### config.mk
export PLATFORM = asap7
export DESIGN_NAME = ahb2apb_apb_sequencer
export DESIGN_NICKNAME = d
export VERILOG_FILES = /design/src/rtl/ahb2apb_pkg.sv /design/src/rtl/ahb2apb_apb_timeout.sv /design/src/rtl/ahb2apb_apb_sequencer.sv
export SDC_FILE = /design/constraint.sdc
export NUM_CORES = 1
export LEC_CHECK = 0
export BUFFER_PORTS_ARGS = -buffer_cell BUFx4_ASAP7_75t_R
export CORE_ASPECT_RATIO = 1.5
export CORE_UTILIZATION = 25
export CORNER = TC
export DETAILED_ROUTE_END_ITERATION = 8
export PLACE_DENSITY = 0.53
export SLEW_MARGIN = 20
export SYNTH_ARGS = -nofsm -noshare
export SYNTH_HDL_FRONTEND = slang
export SYNTH_SLANG_ARGS = --single-unit
### constraint.sdc
# times in ps, capacitances in fF
create_clock -name clk -period 230 [get_ports clk]
set_input_delay 0 -clock clk [delete_from_list [all_inputs] [get_ports clk]]
set_output_delay 0 -clock clk [all_outputs]
set_load 1 [all_outputs]
### src/rtl/ahb2apb_pkg.sv
// ahb2apb_pkg: command/response word layout and sequencer state type shared by the APB side of the bridge.
package ahb2apb_pkg;

    typedef enum logic [1:0] {ST_IDLE, ST_SETUP, ST_ACCESS, ST_RESP} apb_state_e;

    // Command word, MSB->LSB: {write, prot[2:0], strb[SW-1:0], addr[AW-1:0], wdata[DW-1:0]}
    function automatic int cmd_width(input int aw, input int dw);
        return 4 + dw / 8 + aw + dw;
    endfunction

    function automatic int addr_lsb(input int dw);
        return dw;
    endfunction

    function automatic int strb_lsb(input int aw, input int dw);
        return aw + dw;
    endfunction

    function automatic int prot_lsb(input int aw, input int dw);
        return aw + dw + dw / 8;
    endfunction

    function automatic int write_bit(input int aw, input int dw);
        return aw + dw + dw / 8 + 3;
    endfunction

    // Response word: {slverr, rdata}
    function automatic int rsp_width(input int dw);
        return dw + 1;
    endfunction

endpackage

### src/rtl/ahb2apb_apb_timeout.sv
// ahb2apb_apb_timeout: counts ACCESS cycles and flags the cycle in which the PREADY limit is reached.
module ahb2apb_apb_timeout #(
    parameter int TIMEOUT = 255
) (
    input  logic clk,
    input  logic rst_n,
    input  logic start,
    input  logic active,
    output logic expired
);

    if (TIMEOUT == 0) begin : g_off
        logic unused;
        assign unused = ^{clk, rst_n, start, active};
        assign expired = 1'b0;
    end else begin : g_on
        localparam int CNTW = $clog2(TIMEOUT + 1);
        localparam logic [CNTW-1:0] LIMIT = CNTW'(TIMEOUT);
        logic [CNTW-1:0] cnt;
        // Loaded with 1 so the count equals the ACCESS cycle number.
        always_ff @(posedge clk or negedge rst_n) begin
            if (!rst_n) cnt <= '0;
            else cnt <= start ? CNTW'(1) : active ? cnt + CNTW'(1) : '0;
        end
        assign expired = active && cnt == LIMIT;
    end

endmodule

### src/rtl/ahb2apb_apb_sequencer.sv
// ahb2apb_apb_sequencer: pops one bridge command, runs one APB SETUP/ACCESS transfer,
// and pushes exactly one {slverr, rdata} response per command, with a PREADY timeout.
module ahb2apb_apb_sequencer
    import ahb2apb_pkg::*;
#(
    parameter int AW = 32,
    parameter int DW = 32,
    parameter int TIMEOUT = 255,
    localparam int SW = DW / 8,
    localparam int CW = cmd_width(AW, DW),
    localparam int RW = rsp_width(DW)
) (
    input  logic          clk,
    input  logic          rst_n,
    input  logic          cmd_rempty_i,
    input  logic [CW-1:0] cmd_rdata_i,
    output logic          cmd_rfifo_o,
    input  logic          rsp_wfull_i,
    output logic          rsp_wfifo_o,
    output logic [RW-1:0] rsp_wdata_o,
    output logic          psel_o,
    output logic          penable_o,
    output logic          pwrite_o,
    output logic [AW-1:0] paddr_o,
    output logic [DW-1:0] pwdata_o,
    output logic [SW-1:0] pstrb_o,
    output logic [2:0]    pprot_o,
    input  logic          pready_i,
    input  logic          pslverr_i,
    input  logic [DW-1:0] prdata_i,
    output logic          busy_o,
    output logic          timeout_o
);

    localparam int ADDR_LSB = addr_lsb(DW);
    localparam int STRB_LSB = strb_lsb(AW, DW);
    localparam int PROT_LSB = prot_lsb(AW, DW);
    localparam int WR_BIT   = write_bit(AW, DW);

    apb_state_e state, next;
    logic [RW-1:0] rsp_q, rsp_d;
    logic expired, done;

    ahb2apb_apb_timeout #(.TIMEOUT(TIMEOUT)) u_timeout (
        .clk     (clk),
        .rst_n   (rst_n),
        .start   (state == ST_SETUP),
        .active  (state == ST_ACCESS),
        .expired (expired)
    );

    assign psel_o      = state == ST_SETUP || state == ST_ACCESS;
    assign penable_o   = state == ST_ACCESS;
    assign busy_o      = state != ST_IDLE;
    assign rsp_wdata_o = (state == ST_RESP || done) ? rsp_d : '0;

    always_comb begin
        next        = state;
        cmd_rfifo_o = 1'b0;
        rsp_wfifo_o = 1'b0;
        timeout_o   = 1'b0;
        done        = 1'b0;
        rsp_d       = rsp_q;
        case (state)
            ST_IDLE: begin
                cmd_rfifo_o = !cmd_rempty_i;
                next        = cmd_rempty_i ? ST_IDLE : ST_SETUP;
            end
            ST_SETUP: next = ST_ACCESS;
            ST_ACCESS: if (pready_i || expired) begin
                // A ready slave in the limit cycle wins over the timeout.
                done        = 1'b1;
                timeout_o   = !pready_i;
                rsp_d       = !pready_i ? {1'b1, {DW{1'b0}}} : {pslverr_i, pwrite_o ? {DW{1'b0}} : prdata_i};
                rsp_wfifo_o = !rsp_wfull_i;
                next        = rsp_wfull_i ? ST_RESP : ST_IDLE;
            end
            ST_RESP: begin
                rsp_wfifo_o = !rsp_wfull_i;
                next        = rsp_wfull_i ? ST_RESP : ST_IDLE;
            end
            default: next = ST_IDLE;
        endcase
    end

    always_ff @(posedge clk or negedge rst_n) begin
        if (!rst_n) begin
            state    <= ST_IDLE;
            rsp_q    <= '0;
            pwrite_o <= 1'b0;
            paddr_o  <= '0;
            pwdata_o <= '0;
            pstrb_o  <= '0;
            pprot_o  <= '0;
        end else begin
            state <= next;
            rsp_q <= rsp_d;
            if (cmd_rfifo_o) begin
                pwrite_o <= cmd_rdata_i[WR_BIT];
                pprot_o  <= cmd_rdata_i[PROT_LSB +: 3];
                paddr_o  <= cmd_rdata_i[ADDR_LSB +: AW];
                pstrb_o  <= cmd_rdata_i[WR_BIT] ? cmd_rdata_i[STRB_LSB +: SW] : '0;
                if (cmd_rdata_i[WR_BIT]) pwdata_o <= cmd_rdata_i[DW-1:0];
            end
        end
    end

endmodule
==> results of run 1 <==
## what timing repair did
item,CTS,global route
gates cloned,7,0
setup buffers,16,3
endpoints found under the hold margin,196,66
hold buffers,229,74
gates resized for setup,140,22
endpoints found under the setup margin,106,145
pin swaps,17,13
## metrics by stage
stage	worst slack [ps]	instances	util, %	area [um2]	TNS, ps
finish	-94.68	1438	47.47	151.9	-3828
global route	-105.3	1438	47.47	151.9	-4768
CTS	-100.2	1363	45.51	145.6	-3981
detailed placement	-19.07	1081	35.78	114.5	-631.5
global placement	-17.83	1081	35.78	114.5	-586.3
floorplan	-12.71	686	-	85.67	-643.0
## cell families (layout without fill, tap and decap cells)
logic type	Yosys count	count (layout)	share of synthesized area (%)
and+or+nand+nor	166	166	18.29
AOI/OAI and AO/OA	146	146	17.37
buffers and inverters	143	733	10.05
DFF	115	115	54.04
other	1	115	0.05422
xor gates and xnor gates	1	1	0.1988
## synth_stat cells, types with 4 or more instances
cell type	count
BUFx6f	7
OR3x1	4
AO21x1	74
NOR2x1	34
BUFx2	17
OR2x2	34
OA21x2	67
BUFx3	4
NAND2x1	8
AND3x1	47
DFFASRHQNx1	115
INVx1	111
AND2x2	33
## path summary, 6_finish.rpt
check                                                startpoint                  endpoint  slack (ps)  cells past startpoint
worst min register to register              rsp_q[32]$_DFF_PN0_       rsp_q[32]$_DFF_PN0_          63                      1
worst min-delay path                                      rst_n       rsp_q[19]$_DFF_PN0_           2                      5
worst max-delay path            u_timeout.g_on.cnt[1]$_DFF_PN0_           rsp_wdata_o[13]         -95                      6
min in group clk                                cmd_rdata_i[27]  pwdata_o[27]$_DFFE_PN0P_           2                      5
worst max register to register             state[0]$_DFFE_PN0P_  pwdata_o[22]$_DFFE_PN0P_         -21                      7
max in group asynchronous                                 rst_n   paddr_o[21]$_DFFE_PN0P_         155                      5
## final cells by class
| cell class | instances | area (um2) |
|---|---|---|
| clock buffer | 26 | 6.955 |
| clock inverter | 5 | 0.3937 |
| fill | 1533 | 168.1 |
| inverter | 113 | 5.118 |
| multi-input combinational | 313 | 31.04 |
| sequential | 115 | 43.59 |
| tap | 162 | 4.724 |
| tie | 115 | 5.030 |
| timing repair buffer | 589 | 55.08 |
## critical path, delay by kind of cell (launching register included)
kind	cells	cell delay, ps
simple gates	1	52
compound gates	3	88
flops	1	60
buf+inv	2	43
## sequential cells by signal, summed over array words and instances, names as in the netlist
register            cells
paddr_o                32
u_timeout.g_on.cnt      8
state                   2
pprot_o                 3
pwrite_o                1
pstrb_o                 4
pwdata_o               32
rsp_q                  33
## where the power goes
group | switching, W | internal [W]
sequential | 0.000151 | 0.000967
clock | 0.000287 | 0.000639
combinational | 0.000771 | 0.00123
## per-layer routing
| layer | wire, um | GRT usage [%] | share of wire, % | vias to the layer above |
|---|---|---|---|---|
| M1 | - | - | - | 3062 |
| M2 | 801 | 13.09 | 34 | 4153 |
| M3 | 1254 | 15.12 | 53 | 418 |
| M4 | 184 | 2.999 | 7.7 | 139 |
| M5 | 139 | 3.207 | 5.8 | 2 |
| M6 | 3 | 0 | 0.13 | 0 |
| M7 | 0 | 0 | 0 | - |
==> flow_summary.toml, run 1 <==
[timing]
fin_skew_ps = 5.182
fmax_ghz = 3.080
finalCritPeriodShare_pct = 141.2
setup_viol = 106
final_hold_viol_count = 0
slew_violations = 0
fin_hold_ws_ps = 1.711
tightestPinTransition_ps = 157.3
finalWorstSetupSlack_ps = -94.68
slew_headroom_pct = 50.86
period_needed_ps = 324.7
rsz0062_at_grt = "yes"

[routing]
dr.first_iter.drc_count = 117
drt_wl_total_um = 2382
dr.pass1.iters = 4
avgRoutedWirePerCell_um = 1.656
post_drt_via_cell_ratio = 5.406
num_vias = 7774
drc = 0
ant_nets = 0

[finish]
final_cell_mix = "BUFx2, BUFx4, DFFASRHQNx1, TIEHIx1, INVx1"
fin_nets = 1374
antenna_cells = 0
final_common_cell = "BUFx2"
area_delta_synth_final_pct = 88.34
drive_gt1_share_pct = 62.54

[pwr]
p_per_area_nw_per_um2 = 26610
p_leak_nw = 138.0
vdd_drop_max_mv = 8.826
total_power_w = 0.004043

[setup_path]
cp-start-kind = "flop"
cp.arrival_ps = 325
cp_data_required_time_ps = 230
cp_max_fo = 13
path_cells = "OR4x2 -> OA21x2 -> BUFx6f -> OA21x2 -> OA21x2 -> BUFx6f"
crit_path_max_incr_delay_ps = 60
end_kind = "output pin"
cpMostUsedCell = "OA21x2"
criticalPathCategory = "reg2out"
crit_slowest_cell = "DFFASRHQNx1"

[yosys]
ys_warn_count = 1
yosysSeqAreaShare_pct = 54.04
synth_area_um2 = 80.67
synth_seq_cells = 115
synthFlopType = "DFFASRHQNx1"
yosysTopAreaCell = "DFFASRHQNx1"
synth_area_per_cell_um2 = 0.1410
syn_inst = 572
ys_types = 28
yosys.area.top_type_share_pct = 54.04
async_reset_ff_share_pct = 100.0
synth_area_leaders = "DFFASRHQNx1, OA21x2, AO21x1"

[clock_network]
cts_tree = "done"
cts.sinks = 115
clockBufferDepth = 2
cts_buffers = 17
cts_htree_levels = 4
cts_root_buffer = "BUFx8"
path_clk_slew_ps = 11
clk_latency_ps = 77

[job]
max-cap-violations = 0

[global_route]
grt_pass1_vias = 7272
grt_usage_pct = 7.054
grt-ovfl-total = 0
grt_first_pass_wirelength_um = 3572
grt_max_degree = 35

[floorplan]
io_pins = 221
die_y_um = 24.00
dieArea_um2 = 400.0
core_um2 = 320.0
initial_utilization_pct = 25.21
die_width_um = 16.67
num_rows = 81

[hold_path]
min_path_type = "in2async"

[place]
io_buffers = 220
dp.final_hpwl_um = 1567
place_congestion = 0.5222

[status]
violations = "negative setup slack"
outcome = "complete, but fails checks"
No activity file was read; power rests on OpenSTA's default activity.
==> inputs of run 2 (changes only) <==
--- a/config.mk
+++ b/config.mk
@@ -11,6 +11,7 @@
 export CORNER = TC
 export DETAILED_ROUTE_END_ITERATION = 8
 export PLACE_DENSITY = 0.53
+export REMOVE_ABC_BUFFERS = 1
 export SLEW_MARGIN = 20
 export SYNTH_ARGS = -nofsm -noshare
 export SYNTH_HDL_FRONTEND = slang
==> flow_summary.toml, run 2 (synthesis results as in run 1) <==
[status]
outcome = "complete, but fails checks"
violations = "negative setup slack"

[hold_path]
whs_path_depth = 5
min_path_type = "in2reg"

[clock_network]
cts_tree = "done"
cts_root_buffer = "BUFx8"
cts.sinks = 115
cts_htree_levels = 4
clockBufferDepth = 2
cts_buffers = 17
clk_latency_ps = 79
path_clk_slew_ps = 11

[place]
placed_cell_area_um2 = 114.0
io_buffers = 220
dp.final_hpwl_um = 1554
place_congestion = 0.5331

[timing]
finalWorstSetupSlack_ps = -101.0
fmax_ghz = 3.022
fin_tns_setup_ps = -4234
slew_violations = 0
final_hold_viol_count = 0
period_needed_ps = 331.0
rsz0062_at_grt = "yes"
fin_skew_ps = 6.210
tightestPinTransition_ps = 232.6
slew_headroom_pct = 27.30
setup_viol = 107
finalCritPeriodShare_pct = 143.9

[routing]
dr.first_iter.drc_count = 80
wl_m2_um = 842
drc = 0
dr.pass1.iters = 3
avgRoutedWirePerCell_um = 1.735
drt_wl_total_um = 2521
wl_m4_um = 154
num_vias = 7864
route.m3.wl_um = 1379
ant_nets = 0
post_drt_via_cell_ratio = 5.412

[floorplan]
dieArea_um2 = 400.0
initial_utilization_pct = 25.21
io_pins = 221
num_rows = 81
die_y_um = 24.00
die_width_um = 16.67
core_um2 = 320.0

[pwr]
total_power_w = 0.004116
vdd_drop_max_mv = 8.449
p_leak_nw = 142.7
p_per_area_nw_per_um2 = 26780

[finish]
drive_gt1_share_pct = 61.58
top_regs = "rsp_q (33), paddr_o (32), pwdata_o (32)"
fin_nets = 1388
multi_input_comb_area_um2 = 29.99
seqCellArea_um2 = 43.59
antenna_cells = 0
final_cell_mix = "BUFx2, BUFx4, DFFASRHQNx1, TIEHIx1, INVx1"
largest_reg_flops = 33
regMostFlops = "rsp_q"
fillers = 1534
final_common_cell = "BUFx2"
final_area_um2 = 153.7
area_delta_synth_final_pct = 90.53

[setup_path]
criticalPathCategory = "reg2out"
cp_max_fo = 31
cp_data_required_time_ps = 230
cp.arrival_ps = 331
end_kind = "output pin"
cp-start-kind = "flop"
r2r_cells = 7

[global_route]
grt_pass1_vias = 7302
grt_max_degree = 43
grt_first_pass_wirelength_um = 3609
grt-ovfl-total = 0
grt_usage_pct = 7.121

[job]
max-cap-violations = 0
==> run 2: area by class of cell <==
class / count / area share, %
inverters: 113 / 3.330
well taps: 162 / 3.073
clock buffers: 28 / 4.705
clock inverters: 4 / 0.2087
multi-input cells: 313 / 19.51
tie cells: 115 / 3.273
flip-flops and latches: 115 / 28.36
repair buffers: 603 / 37.54
==> run 2: power breakdown <==
group | total (W) | switching, W | internal (W)
combinational | 0.00207 | 0.000791 | 0.00127
clock | 0.000950 | 0.000290 | 0.000660
sequential | 0.00110 | 0.000134 | 0.000967
==> run 2: path summary, 6_finish.rpt <==
path | to | slack, ps | startpoint
setup / recovery | rsp_wdata_o[14] | -101 | u_timeout.g_on.cnt[0]$_DFF_PN0_
hold / removal | pwdata_o[29]$_DFFE_PN0P_ | 1 | cmd_rdata_i[29]
setup reg to reg | pwdata_o[28]$_DFFE_PN0P_ | -25 | state[0]$_DFFE_PN0P_
hold reg to reg | rsp_q[32]$_DFF_PN0_ | 63 | rsp_q[32]$_DFF_PN0_
max in group asynchronous | rsp_q[18]$_DFF_PN0_ | 118 | rst_n
min in group asynchronous | pstrb_o[1]$_DFFE_PN0P_ | 12 | rst_n
==> run 2: timing repair <==
action,CTS,global route
hold buffers,226,82
endpoints found under the setup margin,128,147
pin swaps,12,63
setup buffers,14,12
hold endpoints to repair,160,68
gates cloned,2,16
gates resized for setup,93,94
==> run 2: per-stage QoR <==
step	hold WS, ps	worst slack (ps)	std cells	utilization, %
global route	-0.3406	-109.7	1453	48.03
floorplan	-21.16	-209.7	656	-
detailed placement	20.71	-19.90	1076	35.61
CTS	-18.90	-99.83	1348	44.39
global placement	21.91	-18.98	1076	35.61
finish	1.170	-101.0	1453	48.03
==> run 2: worst max-delay path, cell delays in order, from the launching register on <==
cell and delay, ps:
DFFASRHQNx1 59, OR4x2 53, OR2x6 30, AOI21x1 16, BUFx10 29, OA21x2 32
BUFx6f 16
==> run 2: routing by layer <==
layer	share of wire [%]	global-route usage, %
M2	33	13.05
M3	55	15.64
M4	6.1	2.473
M5	5.8	3.485
M6	0	0
M7	0	0
